==> src/rtl/vram_scanout.sv <==
// ============================================================================
//  Module      : vram_scanout
//  Description : VGA-style scan-out master for a 2-bit Game Boy frame buffer.
//                It generates 640x480@60 timing, walks the 160x144 image
//                (integer upscaled and centred) with VRAM read requests, and
//                maps the returned pixels through the DMG palette onto
//                24-bit RGB with aligned Hsync/Vsync/De/FrameStart.
//                The pipeline has three stages from counters to output pins.
//  Options     : define SCANOUT_SCANLINES_EN to halve the brightness of the
//                last output line of every scaled image row.
//  Revision    : 1.0 - initial release
// ============================================================================
`default_nettype none

module vram_scanout #(
    parameter int H_ACTIVE = 640,
    parameter int H_FP     = 16,
    parameter int H_SYNC   = 96,
    parameter int H_BP     = 48,
    parameter int V_ACTIVE = 480,
    parameter int V_FP     = 10,
    parameter int V_SYNC   = 2,
    parameter int V_BP     = 33,
    parameter int SCALE    = 3,
    parameter int IMG_W    = 160,
    parameter int IMG_H    = 144,
    parameter int X_OFF    = 80,
    parameter int Y_OFF    = 24
) (
    input  logic        RdClock,
    input  logic        Reset,
    output logic [15:0] RdAddress,
    output logic        RdClockEn,
    input  logic [1:0]  Q,
    output logic        Hsync,
    output logic        Vsync,
    output logic        De,
    output logic [7:0]  Red,
    output logic [7:0]  Green,
    output logic [7:0]  Blue,
    output logic        FrameStart
);

    localparam int H_TOTAL = H_ACTIVE + H_FP + H_SYNC + H_BP;
    localparam int V_TOTAL = V_ACTIVE + V_FP + V_SYNC + V_BP;
    localparam int HW      = $clog2(H_TOTAL);
    localparam int VW      = $clog2(V_TOTAL);

    localparam logic [HW-1:0] c_h_last  = HW'(H_TOTAL - 1);
    localparam logic [HW-1:0] c_h_act   = HW'(H_ACTIVE);
    localparam logic [HW-1:0] c_hs_beg  = HW'(H_ACTIVE + H_FP);
    localparam logic [HW-1:0] c_hs_end  = HW'(H_ACTIVE + H_FP + H_SYNC);
    localparam logic [HW-1:0] c_x_beg   = HW'(X_OFF);
    localparam logic [HW-1:0] c_x_end   = HW'(X_OFF + IMG_W * SCALE);

    localparam logic [VW-1:0] c_v_last  = VW'(V_TOTAL - 1);
    localparam logic [VW-1:0] c_v_act   = VW'(V_ACTIVE);
    localparam logic [VW-1:0] c_vs_beg  = VW'(V_ACTIVE + V_FP);
    localparam logic [VW-1:0] c_vs_end  = VW'(V_ACTIVE + V_FP + V_SYNC);
    localparam logic [VW-1:0] c_y_beg   = VW'(Y_OFF);
    localparam logic [VW-1:0] c_y_end   = VW'(Y_OFF + IMG_H * SCALE);

    localparam logic [1:0]    c_sub_last   = 2'(SCALE - 1);
    localparam logic [7:0]    c_img_w_last = 8'(IMG_W - 1);
    localparam logic [7:0]    c_img_h_last = 8'(IMG_H - 1);

    // ------------------------------------------------------------------
    // S0: raster and image-coordinate counters
    // ------------------------------------------------------------------
    logic [HW-1:0] r_hcnt;
    logic [VW-1:0] r_vcnt;
    logic [1:0]    r_xsub;
    logic [1:0]    r_ysub;
    logic [7:0]    r_img_x;
    logic [7:0]    r_img_y;

    logic w_h_last;
    logic w_v_last;
    logic w_h_win;
    logic w_v_win;
    logic w_win;
    logic w_de;
    logic w_hs_n;
    logic w_vs_n;
    logic w_fs;

    assign w_h_last = (r_hcnt == c_h_last);
    assign w_v_last = (r_vcnt == c_v_last);
    assign w_h_win  = (r_hcnt >= c_x_beg) && (r_hcnt < c_x_end);
    assign w_v_win  = (r_vcnt >= c_y_beg) && (r_vcnt < c_y_end);
    assign w_win    = w_h_win && w_v_win;
    assign w_de     = (r_hcnt < c_h_act) && (r_vcnt < c_v_act);
    assign w_hs_n   = !((r_hcnt >= c_hs_beg) && (r_hcnt < c_hs_end));
    assign w_vs_n   = !((r_vcnt >= c_vs_beg) && (r_vcnt < c_vs_end));
    assign w_fs     = (r_hcnt == '0) && (r_vcnt == '0);

    // Raster position plus scaled image coordinates; sub-counters replace division
    always_ff @(posedge RdClock) begin
        if (Reset) begin
            r_hcnt  <= '0;
            r_vcnt  <= '0;
            r_xsub  <= '0;
            r_ysub  <= '0;
            r_img_x <= '0;
            r_img_y <= '0;
        end else begin
            if (w_h_last) begin
                r_hcnt <= '0;
                r_vcnt <= w_v_last ? '0 : r_vcnt + 1'b1;
            end else begin
                r_hcnt <= r_hcnt + 1'b1;
            end

            // Horizontal image coordinate is held at zero outside the window,
            // so the first window column always starts at img_x = 0.
            if (!w_h_win) begin
                r_xsub  <= '0;
                r_img_x <= '0;
            end else if (r_xsub == c_sub_last) begin
                r_xsub  <= '0;
                r_img_x <= (r_img_x == c_img_w_last) ? '0 : r_img_x + 1'b1;
            end else begin
                r_xsub  <= r_xsub + 1'b1;
            end

            // Vertical image coordinate steps once per line, at its end.
            if (w_h_last) begin
                if (!w_v_win || w_v_last) begin
                    r_ysub  <= '0;
                    r_img_y <= '0;
                end else if (r_ysub == c_sub_last) begin
                    r_ysub  <= '0;
                    r_img_y <= (r_img_y == c_img_h_last) ? '0 : r_img_y + 1'b1;
                end else begin
                    r_ysub  <= r_ysub + 1'b1;
                end
            end
        end
    end

    // ------------------------------------------------------------------
    // S1: VRAM request and delayed raster flags
    // ------------------------------------------------------------------
    logic r_s1_win;
    logic r_s1_de;
    logic r_s1_hs;
    logic r_s1_vs;
    logic r_s1_fs;
`ifdef SCANOUT_SCANLINES_EN
    logic r_s1_dim;
`endif

    // Issue a read only inside the image; the address is held otherwise
    always_ff @(posedge RdClock) begin
        if (Reset) begin
            RdAddress <= '0;
            RdClockEn <= 1'b0;
            r_s1_win  <= 1'b0;
            r_s1_de   <= 1'b0;
            r_s1_hs   <= 1'b1;
            r_s1_vs   <= 1'b1;
            r_s1_fs   <= 1'b0;
`ifdef SCANOUT_SCANLINES_EN
            r_s1_dim  <= 1'b0;
`endif
        end else begin
            RdClockEn <= w_win;
            if (w_win) begin
                RdAddress <= {r_img_y, r_img_x};
            end
            r_s1_win  <= w_win;
            r_s1_de   <= w_de;
            r_s1_hs   <= w_hs_n;
            r_s1_vs   <= w_vs_n;
            r_s1_fs   <= w_fs;
`ifdef SCANOUT_SCANLINES_EN
            r_s1_dim  <= (r_ysub == c_sub_last);
`endif
        end
    end

    // ------------------------------------------------------------------
    // S2: VRAM data arrives; flags follow in parallel
    // ------------------------------------------------------------------
    logic r_s2_win;
    logic r_s2_de;
    logic r_s2_hs;
    logic r_s2_vs;
    logic r_s2_fs;
`ifdef SCANOUT_SCANLINES_EN
    logic r_s2_dim;
`endif

    // Delay the raster flags to line up with the returning VRAM data
    always_ff @(posedge RdClock) begin
        if (Reset) begin
            r_s2_win <= 1'b0;
            r_s2_de  <= 1'b0;
            r_s2_hs  <= 1'b1;
            r_s2_vs  <= 1'b1;
            r_s2_fs  <= 1'b0;
`ifdef SCANOUT_SCANLINES_EN
            r_s2_dim <= 1'b0;
`endif
        end else begin
            r_s2_win <= r_s1_win;
            r_s2_de  <= r_s1_de;
            r_s2_hs  <= r_s1_hs;
            r_s2_vs  <= r_s1_vs;
            r_s2_fs  <= r_s1_fs;
`ifdef SCANOUT_SCANLINES_EN
            r_s2_dim <= r_s1_dim;
`endif
        end
    end

    logic [23:0] w_pal;
    logic [23:0] w_rgb;

    // DMG green palette lookup of the returned pixel
    always_comb begin
        w_pal = 24'h000000;
        case (Q)
            2'd0:    w_pal = 24'hE0F8D0;
            2'd1:    w_pal = 24'h88C070;
            2'd2:    w_pal = 24'h346856;
            default: w_pal = 24'h081820;
        endcase
    end

`ifdef SCANOUT_SCANLINES_EN
    assign w_rgb = r_s2_dim ? {1'b0, w_pal[23:17], 1'b0, w_pal[15:9], 1'b0, w_pal[7:1]}
                            : w_pal;
`else
    assign w_rgb = w_pal;
`endif

    // ------------------------------------------------------------------
    // S3: registered output pins
    // ------------------------------------------------------------------
    // Border and blanking are forced black; image pixels take the palette
    always_ff @(posedge RdClock) begin
        if (Reset) begin
            Hsync      <= 1'b1;
            Vsync      <= 1'b1;
            De         <= 1'b0;
            Red        <= '0;
            Green      <= '0;
            Blue       <= '0;
            FrameStart <= 1'b0;
        end else begin
            Hsync      <= r_s2_hs;
            Vsync      <= r_s2_vs;
            De         <= r_s2_de;
            FrameStart <= r_s2_fs;
            if (r_s2_win) begin
                Red   <= w_rgb[23:16];
                Green <= w_rgb[15:8];
                Blue  <= w_rgb[7:0];
            end else begin
                Red   <= '0;
                Green <= '0;
                Blue  <= '0;
            end
        end
    end

endmodule

`default_nettype wire

==> config.mk <==
export PLATFORM = asap7
export DESIGN_NAME = vram_scanout
export DESIGN_NICKNAME = d
export VERILOG_FILES = /design/src/rtl/vram_scanout.sv
export SDC_FILE = /design/constraint.sdc
export NUM_CORES = 1
export LEC_CHECK = 0
export BUFFER_PORTS_ARGS = -buffer_cell BUFx2_ASAP7_75t_R
export CORE_MARGIN = 2
export CORE_UTILIZATION = 41
export CORNER = TC
export DETAILED_ROUTE_END_ITERATION = 6
export SLEW_MARGIN = 20
export SYNTH_ARGS = -nofsm -noshare
export SYNTH_HDL_FRONTEND = slang
export SYNTH_SLANG_ARGS = --single-unit
export TNS_END_PERCENT = 1
==> constraint.sdc <==
# times in ps, capacitances in fF
create_clock -name RdClock -period 290 [get_ports RdClock]
set_input_delay 58 -clock RdClock [delete_from_list [all_inputs] [get_ports RdClock]]
set_output_delay 58 -clock RdClock [all_outputs]
set_load 1 [all_outputs]
After elaboration in Yosys (flattened, before gate mapping):

Index checks and enable logic that the tools add are counted.
W data, S select, Z words.

* $add $sub $neg: 6
* order comparisons: 10
* eq/ne operators: 8
* multiplexer cells: 8
* bitwise logic cells: 2
* reduce and logical (&&, ||, !) cells: 20

Operators by type and width (number)
* $pmux W24 S3: 1
* $mux W8: 4
* $lt A10 B10 Y1 const B: 3
* $lt A10 B9 Y1 const B: 3
* $add A10 B1 Y10 const B: 2
* $eq A10 B10 Y1 const B: 2
* $logic_not A10 Y1: 2
* $add A8 B1 Y8 const B: 2
* $eq A8 B8 Y1 const B: 2
* $ge A10 B10 Y1 const B: 1
* $ge A10 B5 Y1 const B: 1
* $ge A10 B7 Y1 const B: 1
* $ge A10 B9 Y1 const B: 1
* $mux W10: 1
* $logic_and A1 B1 Y1: 7
* $eq A2 B2 Y1 const B: 3
* $reduce_or A2 Y1: 3
* $add A2 B1 Y2 const B: 2
* $mux W2: 2
* $logic_not A1 Y1: 3
* $reduce_or A3 Y1: 1
* $eq A2 B1 Y1 const B: 1
* $logic_not A2 Y1: 1
* $not A1 Y1: 2
* 3 further kinds: 3

* register bits: 94
* input port bits: 4

Depth between registers and ports, before layout:

Gate-level depths: netlist of the first run.

* depth in word-level cells: 6
* gate-level depth with buffers: 7
* gate-level depth less buffers: 5

Least setup slack after synthesis of the first run:

No wires, ideal clock.

* path kind: register to register
* from: register r_hcnt[4]
* to: register r_vcnt[5]
* setup time: 17.7 ps
* arrival time: 316.1 ps
* slack: -43.7 ps
* cell stages (with the launch flop): 7
* period minus slack after synthesis: 333.7 ps
* path through: DFFHQNx1 > OR5x1 > OR5x1 > BUFx6f > OR4x2 > XOR2x2 > AND2x2

* word-level cells in the longest chain between the ends: 1

Ends and longest elaborated chain
* start: declaration: RTL line 70 `logic [HW-1:0] r_hcnt;`
* start signal: assignment: RTL line 111 `r_hcnt <= r_hcnt + 1'b1;`
* $eq A10 B10 Y1: RTL line 87 `assign w_h_last = (r_hcnt == c_h_last);`
* end signal: assignment: RTL line 109 `r_vcnt <= w_v_last ? '0 : r_vcnt + 1'b1;`
* end: declaration: RTL line 71 `logic [VW-1:0] r_vcnt;`

Every way passes these cells.
A chain may end at the register's enable or synchronous reset.

Worst setup path after layout of the first run:

* from: register r_hcnt[4]
* to: register r_vcnt[8]

The elaborated chain is that of the path after synthesis.

==> metrics.csv, run 1 <==
metric;value;unit
pin count of the biggest net entering global routing;34;
worst path bufs/invs;1;
final RePlAce weighted congestion;0.534;
Final Slew Violations;0;
Critical R2R Launch;r_hcnt[4]$_SDFF_PP0_;
max_slew headroom;75.5;%
Fill cells;633;
Placed Instances;515;
clock buffer count from CTS;9;
DR DRC count;0;
vias;3261;
Worst Clk Skew;5.01;ps
critical path fanouts, max;10;
Psw;0.000117;W
Initial Util;42.1;%
VDD IR max;5.27;mV
Synth Area per Inst;0.131;um2
Yosys top cell area share;45.6;%
Initial DRT Pass Iterations;3;
Max Clk Rate;3330;MHz
vias in the first global route;3089;
die span in x;15.0;um
Flop pwr share;59.4;%
P&R area growth vs syn;17.7;%
Clk pwr share;37.4;%
Internal;0.000421;W
H-tree depth reported by CTS;3;
Global Route Usage Sum;4.72;%
multi-input combinational cell area;22.2;um2
status;finished with violations;
clock root cell;BUFx4;
insertion delay to the later sink of the worst-skew pair;65;ps
GRT busiest layer;M2;
hold_buf cts;0;
HPWL Detailed;662;um
count leader, synth;DFFHQNx1;
violated checks;negative setup slack;
Die Ht;15.0;um
Sw Share;21.7;%
CP endpoint kind;flop;
Syn Inst Count;381;
CP Launch Point;r_hcnt[4]$_SDFF_PP0_;
synth cell count leaders;DFFHQNx1, INVx1, BUFx2;
DRT iter0 DRCs;62;
Crit Path Class;flop to flop;
RSZ-0062 raised after global routing;yes;
GR M4 Demand/Resource;1.88;%
pwr/cell area;9180;mW/mm2
HP Class;input pin to flop;
TritonCTS clock tree;built;
fin crit share;104;%
Post-Layout Cell Count;531;
nets;450;
Synth area leaders;DFFHQNx1, AND3x1, BUFx2;
Hold Startpoint;Q[1];
Seq/Total Area, Yosys;45.6;%
# diodes;0;
share of cells above drive strength 1;37.5;%
predominant post-synthesis flop cell;DFFHQNx1;
Routed wire per std cell;1.62;um
FF+latch area;22.7;um2
site row count;40;
CTS Sinks;78;
final wirelength;861;um
crit-path cells;OR5x1 -> OR5x1 -> BUFx3 -> OR4x1 -> XOR2x2 -> AND2x2;
hold slack;10.5;ps
cell family with most CP delay;simple AND/OR/NAND/NOR gates;
M2 GRT Util;10.1;%
Leak Pwr;60.7;nW
GRT overflow;0;
Mapped Area;49.9;um2
area leader, netlist;DFFHQNx1;
post-route ant nets;0;
asr flop ratio synth;0;%
vias per inst;6.14;
clk buf depth;2;
Yosys warning total;1;
final hold vios;0;
Max-Cap Viols;0;
Worst path most repeated cell;OR5x1;
Worst setup SP type;flop;
PortBufs;41;
M3 GRT Util;9.36;%
min cycle time layout;300;ps
final worst slack;-10.5;ps
Clock transition at path regs;23;ps
slowest CP cell;DFFHQNx1;
Seq cells post-synth;78;
Core Area;118;um2
Ports;49;
first-pass GRT wire length;1.42;mm
Setup violations, final;6;
setup repair bufs after CTS;0;
dpl ws;-16.3;ps
worst-margin pin slew;78.3;ps
die footprint;226;um2
Unique masters post-synth;32;
Logic pwr share;3.2;%
Req. time, crit path;343;ps
WP data arrival;353;ps
CP max stage delay;55;ps
==> power by group through the flow <==
stage	Combinational [W]	Sequential [W]	Clock [W]
final	0.0000171	0.000320	0.000202
after global routing	0.0000184	0.000320	0.000215
after CTS	0.0000172	0.000320	0.000206
after detailed placement	0.0000173	0.000333	0
after global placement	0.0000172	0.000333	0
after floorplan	0.0000131	0.000334	0
==> metal layers <==
metal	wire length (um)	part of all wire [%]	up-vias
M1	-	-	1392
M2	356	41	1725
M3	423	49	109
M4	52	6.0	35
M5	28	3.3	0
M6	0	0	0
M7	0	0	-
==> cell usage in the layout (no fill, tap or decap), types with 11 or more instances in the layout <==
cell type | synthesis | layout
OAI21x1 | 13 | 13
DFFHQNx1 | 78 | 78
NOR2x1 | 14 | 14
BUFx2 | 34 | 42
AND3x1 | 29 | 29
OA21x2 | 11 | 11
OR3x1 | 14 | 14
BUFx3 | 0 | 34
OA211x2 | 18 | 18
NAND2x1 | 27 | 27
OR2x2 | 16 | 16
AND2x2 | 12 | 12
INVx1 | 52 | 52
==> worst paths after layout <==
kind	endpoint	slack [ps]	cells after the start
max	r_vcnt[8]$_SDFFE_PP0P_	-10	6
min	Red[7]$_SDFF_PP0_	10	2
max reg2reg	r_vcnt[8]$_SDFFE_PP0P_	-10	6
min reg2reg	r_s2_vs$_SDFF_PP1_	44	1
==> final cells by class <==
type	count	share of cell area, %
clock buffers	14	2.63
well taps	80	3.98
inverters	52	3.88
repair buffers	83	12.1
tie cells	7	0.522
clock inverters	2	0.248
flip-flops and latches	78	38.8
multi-input cells	215	37.8
==> sequential cells by signal (all words and copies together), names as in the netlist, 2 cells and up <==
name / count
RdAddress: 16
Red: 2
r_xsub: 2
r_ysub: 2
r_img_y: 8
Green: 3
r_hcnt: 10
Blue: 3
r_vcnt: 10
r_img_x: 8
==> metrics by stage <==
step	utilization (%)	instance area [um2]	power (W)	setup TNS, ps
after floorplan	-	50.1	0.000347	-744
after global placement	48.1	57.0	0.000351	-60.8
after detailed placement	48.1	57.0	0.000351	-90.4
after CTS	49.6	58.7	0.000544	-43.1
after global routing	49.6	58.7	0.000553	-87.3
final	49.6	58.7	0.000539	-42.5
==> timing repair <==
action,CTS,global route
endpoints found under the setup margin,8,11
gates resized for setup,1,0
pin swaps,3,1
==> kinds of logic after synthesis <==
kind of cell | Yosys count | share of synthesized area (%)
simple gates | 145 | 27.3
buf+inv | 87 | 9.82
flops | 78 | 45.6
compound gates | 62 | 14.6
xor+xnor | 8 | 2.57
other cells | 1 | 0.0877
(Power assumes the default switching activity.)
==> run 2: changes to the inputs <==
--- a/config.mk
+++ b/config.mk
@@ -9,7 +9,9 @@
 export CORE_MARGIN = 2
 export CORE_UTILIZATION = 41
 export CORNER = TC
+export CTS_BUF_LIST = BUFx4_ASAP7_75t_R
 export DETAILED_ROUTE_END_ITERATION = 6
+export SETUP_SLACK_MARGIN = 2.0
 export SLEW_MARGIN = 20
 export SYNTH_ARGS = -nofsm -noshare
 export SYNTH_HDL_FRONTEND = slang
==> run 2 against run 1 <==
Net effect: the run still ends with negative setup slack unresolved; maximum frequency down 0.29%; global-route usage is the same; worst setup slack lost 0.86 ps; worst hold slack improved by 0.27 ps; via count is 1.3% higher; count of clock-buffer cells in the layout shrank 4; clock power down 13%; critical endpoint unchanged; largest cell class unchanged; largest power group unchanged.
==> metrics.csv, run 2 (synthesis gave the netlist of run 1 again) <==
metric;value;unit;change
share of cells above drive strength 1;37.6;%;+0.14 points
Crit Path Class;flop to flop;;
pwr/cell area;8760;mW/mm2;-4.6%
Req. time, crit path;343;ps;about the same
Clock transition at path regs;23;ps;about the same
WP data arrival;354;ps;about the same
# diodes;0;;unchanged
Setup violations, final;6;;unchanged
final worst slack;-11.3;ps;-0.862 ps
vias;3303;;+1.3%
most common cell after layout, fill and taps aside;DFFHQNx1;;
hold slack;10.8;ps;+0.273 ps
dpl ws;-16.3;ps;unchanged
top layer in use;M5;;
Final Core Density;49.4;%;-0.17 points
Die Ht;15.0;um;unchanged
PortBufs;41;;unchanged
FF-to-FF End;r_vcnt[8]$_SDFFE_PP0P_;;
worst-margin pin slew;77.3;ps;-1.01 ps
Ports;49;;unchanged
die span in x;15.0;um;unchanged
flop2flop setup slack;-11;ps;about the same
first-pass GRT wire length;1.42;mm;+0.21%
Initial Util;42.1;%;unchanged
Hold Startpoint;Q[1];;
Critical R2R Launch;r_hcnt[4]$_SDFF_PP0_;;
CP endpoint kind;flop;;
pin count of the biggest net entering global routing;34;;unchanged
Max Clk Rate;3320;MHz;-0.29%
WL M3;424;um;+0.24%
vias in the first global route;3100;;+0.36%
clock root cell;BUFx4;;
nets;451;;+0.22%
RSZ-0062 raised after global routing;yes;;
vias per inst;6.21;;+1.1%
die footprint;226;um2;unchanged
Final Slew Violations;0;;unchanged
P&R area growth vs syn;17.2;%;
reg2reg path depth;6;;unchanged
M2 Wirelength;359;um;+0.84%
HP Class;input pin to flop;;
clk buf depth;2;;unchanged
most frequent cells in the layout;DFFHQNx1, INVx1, BUFx2;;
Detail Route M4 WL;45;um;-13%
VDD IR max;5.35;mV;+1.5%
TritonCTS clock tree;built;;
insertion delay to the later sink of the worst-skew pair;64;ps;about the same
min cycle time layout;301;ps;+0.862 ps
Worst setup SP type;flop;;
hold_buf cts;0;;unchanged
Routed wire per std cell;1.62;um;about the same
clock buffer count from CTS;9;;unchanged
CP Launch Point;r_hcnt[4]$_SDFF_PP0_;;
GRT overflow;0;;unchanged
setup TNS;-46.0;ps;-3.42 ps
Initial DRT Pass Iterations;3;;unchanged
Global Route Usage Sum;4.72;%;unchanged
final RePlAce weighted congestion;0.534;;unchanged
DR DRC count;0;;unchanged
violated checks;negative setup slack;;
Leak Pwr;60.4;nW;-0.41%
max_slew headroom;75.8;%;+0.32 points
Worst Clk Skew;4.96;ps;-0.0524 ps
final wirelength;862;um;+0.12%
HPWL Detailed;662;um;unchanged
status;finished with violations;;
DRT iter0 DRCs;76;;+23%
max reg flops;16;;unchanged
CTS Sinks;78;;unchanged
fin crit share;104;%;+0.30 points
Largest Register;RdAddress;;
site row count;40;;unchanged
CP Capture Point;r_vcnt[8]$_SDFFE_PP0P_;;
post-route ant nets;0;;unchanged
final hold vios;0;;unchanged
H-tree depth reported by CTS;3;;unchanged
Core Area;118;um2;unchanged
critical path fanouts, max;10;;unchanged
leading registers by flop count;RdAddress x16, r_hcnt x10, r_vcnt x10;;
Max-Cap Viols;0;;unchanged
-- run 2: cell count changes in the layout (fill, tap and decap cells not counted), sizes merged --
| cell | delta |
|---|---|
| INV | +4 |
| BUF | -3 |
-- run 2: metal layers --
metal | GRT usage, % | up-vias
M7 | 0 | -
M6 | 0 | 0
M5 | 2.01 | 0
M4 | 1.57 | 36
M3 | 9.40 | 111
M2 | 10.0 | 1762
M1 | - | 1394
-- run 2: how the worst min path moves through the flow --
stage | to | slack (ps) | cells after the start
2_1_floorplan | Hsync$_SDFF_PP1_ | 46 | 1
3_3_place_gp | r_s2_hs$_SDFF_PP1_ | 47 | 1
3_5_place_dp | r_s2_hs$_SDFF_PP1_ | 47 | 1
4_1_cts | Red[7]$_SDFF_PP0_ | 7 | 2
5_1_grt | Red[7]$_SDFF_PP0_ | 7 | 2
6_report | Red[7]$_SDFF_PP0_ | 11 | 2
-- run 2: through the flow --
step,total power (W),cells,cell area [um2]
2_1_floorplan,0.000347,387,50.1
3_3_place_gp,0.000351,515,57.0
3_5_place_dp,0.000351,515,57.0
4_1_cts,0.000517,532,58.5
5_1_grt,0.000527,532,58.5
6_report,0.000512,532,58.5
-- run 2: critical path: stages (launching register included) --
cell and delay (ps):
DFFHQNx1 55, OR5x1 52, OR5x1 50, BUFx3 33, OR4x1 42, XOR2x2 37, AND2x2 19
-- run 2: repair_timing --
item,in CTS,in global routing
cloned,0,0
setup buffers,1,0
endpoints found under the setup margin,11,15
pin swaps,3,4
resized for setup,1,0
-- run 2: layout make-up --
type                       instances  area [um2]
clock buffer                      10        1.02
clock inverter                     6       0.379
fill                             631        59.9
inverter                          52        2.27
multi-input combinational        215        22.2
sequential                        78        22.7
tap                               80        2.33
tie                                7       0.306
timing repair buffer              84        7.22
-- run 2: report_power, final --
part	internal (W)	leakage [nW]	switching, W
combinational	0.00000762	41.8	0.00000947
clock	0.0000681	1.55	0.000107
sequential	0.000319	17.1	0.00000105
==> run 3: changes to the inputs <==
--- a/config.mk
+++ b/config.mk
@@ -7,10 +7,11 @@
 export LEC_CHECK = 0
 export BUFFER_PORTS_ARGS = -buffer_cell BUFx2_ASAP7_75t_R
 export CORE_MARGIN = 2
-export CORE_UTILIZATION = 41
+export CORE_UTILIZATION = 54
 export CORNER = TC
 export CTS_BUF_LIST = BUFx4_ASAP7_75t_R
 export DETAILED_ROUTE_END_ITERATION = 6
+export PLACE_DENSITY = 0.8
 export SETUP_SLACK_MARGIN = 2.0
 export SLEW_MARGIN = 20
 export SYNTH_ARGS = -nofsm -noshare
==> run 3 against run 2 <==
Net effect: the flow still finishes with violations (negative setup slack); sequential cell count stayed put; non-clock buffer count is 2 lower; sequential power hardly changed; clock skew is 1.1 ps lower; design area is 0.45% lower; register-to-register slack worse by 8 ps; sequential share of layout area is 0.18 points higher; die area is 18% lower.
==> metrics.csv, run 3 (synthesis gave the netlist of run 1 again) <==
metric;value;unit;change
VDD IR max;3.09;mV;-42%
flop2flop setup slack;-19;ps;-8 ps
CP Launch Point;r_hcnt[0]$_SDFF_PP0_;;
Core Area;90.3;um2;-24%
final wirelength;836;um;-3.0%
Critical R2R Launch;r_hcnt[0]$_SDFF_PP0_;;
TritonCTS clock tree;built;;
fin crit share;107;%;+2.7 points
reg2reg path depth;6;;unchanged
Flop pwr share;61.1;%;-1.4 points
Global Route Usage Sum;5.71;%;+0.99 points
H-tree depth reported by CTS;3;;unchanged
CP endpoint kind;flop;;
Ports;49;;unchanged
Final Slew Violations;0;;unchanged
vias in the first global route;3122;;+0.71%
Clock transition at path regs;27;ps;+4 ps
final worst slack;-19.3;ps;-7.95 ps
Setup violations, final;12;;+6
clk buf depth;2;;unchanged
HPWL Detailed;651;um;-1.8%
Die Ht;13.6;um;-9.4%
status;finished with violations;;
Worst Clk Skew;3.89;ps;-1.07 ps
max_slew headroom;76.3;%;+0.47 points
clock root cell;BUFx4;;
Initial DRT Pass Iterations;4;;+1
Internal;0.000394;W;-0.12%
critical path fanouts, max;10;;unchanged
pwr/cell area;8990;mW/mm2;+2.7%
Req. time, crit path;341;ps;about the same
share of cells above drive strength 1;37.8;%;+0.17 points
Logic pwr share;3.2;%;about the same
Routed wire per std cell;1.61;um;-0.78%
vias;3284;;-0.58%
P&R area growth vs syn;16.7;%;
GRT overflow;0;;unchanged
CTS Sinks;78;;unchanged
clock buffer count from CTS;9;;unchanged
setup TNS;-120;ps;-74.4 ps
most frequent cells in the layout;DFFHQNx1, INVx1, BUFx2;;
site row count;35;;-13%
CP Capture Point;r_vcnt[3]$_SDFFE_PP0P_;;
violated checks;negative setup slack;;
# diodes;0;;unchanged
final RePlAce weighted congestion;0.561;;+5.1%
HP Class;input pin to flop;;
RSZ-0062 raised after global routing;yes;;
Psw;0.000129;W;+10%
nets;449;;-0.44%
max reg flops;16;;unchanged
leading registers by flop count;RdAddress x16, r_hcnt x10, r_vcnt x10;;
worst-margin pin slew;75.8;ps;-1.51 ps
Largest Register;RdAddress;;
DRT iter0 DRCs;108;;+42%
most common cell after layout, fill and taps aside;DFFHQNx1;;
PortBufs;41;;unchanged
insertion delay to the later sink of the worst-skew pair;64;ps;about the same
final hold vios;0;;unchanged
min cycle time layout;309;ps;+7.95 ps
Sw Share;24.7;%;+1.8 points
first-pass GRT wire length;1.41;mm;-0.49%
Clk pwr share;35.7;%;+1.5 points
Leak Pwr;60.1;nW;-0.57%
DR DRC count;0;;unchanged
pin count of the biggest net entering global routing;48;;+41%
Initial Util;55.2;%;+13 points
FF-to-FF End;r_vcnt[3]$_SDFFE_PP0P_;;
die footprint;185;um2;-18%
Crit Path Class;flop to flop;;
post-route ant nets;0;;unchanged
total power;0.000524;W;+2.2%
Max-Cap Viols;0;;unchanged
die span in x;13.6;um;-9.4%
WP data arrival;360;ps;+7 ps
Worst setup SP type;flop;;
vias per inst;6.32;;+1.7%
Max Clk Rate;3230;MHz;-2.6%
==> run 3: repair_timing <==
item	4_1_cts	5_1_grt
setup buffers	0	0
endpoints found under the setup margin	14	26
pin swaps	3	4
gates resized for setup	1	6
hold buffers	0	0
==> run 3: stage by stage <==
stage	instance area, um2	util [%]	cells	hold slack [ps]	setup slack, ps
2_1_floorplan	50.1	-	387	45.7	-39.9
3_3_place_gp	56.4	62.4	504	46.7	-11.8
3_5_place_dp	56.4	62.4	504	46.4	-19.7
4_1_cts	57.9	64.1	520	7.52	-19.3
5_1_grt	58.2	64.5	520	6.67	-27.1
6_report	58.2	64.5	520	8.97	-19.3
==> run 3: worst min-delay path by stage <==
| stage | startpoint | end | slack [ps] | cells past startpoint |
|---|---|---|---|---|
| 6_report | Q[1] | Red[7]$_SDFF_PP0_ | 9 | 2 |
| 5_1_grt | Q[1] | Red[7]$_SDFF_PP0_ | 7 | 2 |
| 4_1_cts | Q[1] | Red[7]$_SDFF_PP0_ | 8 | 2 |
| 3_5_place_dp | r_s1_hs$_SDFF_PP1_ | r_s2_hs$_SDFF_PP1_ | 46 | 1 |
| 3_3_place_gp | r_s1_hs$_SDFF_PP1_ | r_s2_hs$_SDFF_PP1_ | 47 | 1 |
| 2_1_floorplan | r_s2_hs$_SDFF_PP1_ | Hsync$_SDFF_PP1_ | 46 | 1 |
==> run 3: critical path, stage by stage, from the launching register on <==
cell,delay (ps)
DFFHQNx1,56
OR5x1,53
OR5x1,55
BUFx3,34
OR3x1,37
XOR2x2,35
AND3x1,24
==> run 3: power groups by stage <==
stage / Combinational [W] / Clock [W] / Sequential (W)
finish: 0.0000168 / 0.000187 / 0.000320
global route: 0.0000179 / 0.000197 / 0.000320
CTS: 0.0000168 / 0.000190 / 0.000320
detailed placement: 0.0000168 / 0 / 0.000334
global placement: 0.0000167 / 0 / 0.000333
floorplan: 0.0000131 / 0 / 0.000334
==> run 3: routing by layer <==
layer  share of wire, %  wire (um)  global-route usage [%]
M2                   38        319                    12.2
M7                    0          0                       0
M6                    0          0                       0
M4                  7.1         59                    1.56
M5                  4.1         34                    2.08
M3                   50        422                    11.9
==> run 3: area by class of cell <==
| class | count | area, um2 |
|---|---|---|
| clock buffer | 9 | 0.919 |
| clock inverter | 7 | 0.612 |
| fill | 458 | 32.1 |
| inverter | 52 | 2.29 |
| multi-input combinational | 215 | 22.4 |
| sequential | 78 | 22.7 |
| tap | 70 | 2.04 |
| tie | 7 | 0.306 |
| timing repair buffer | 82 | 6.93 |
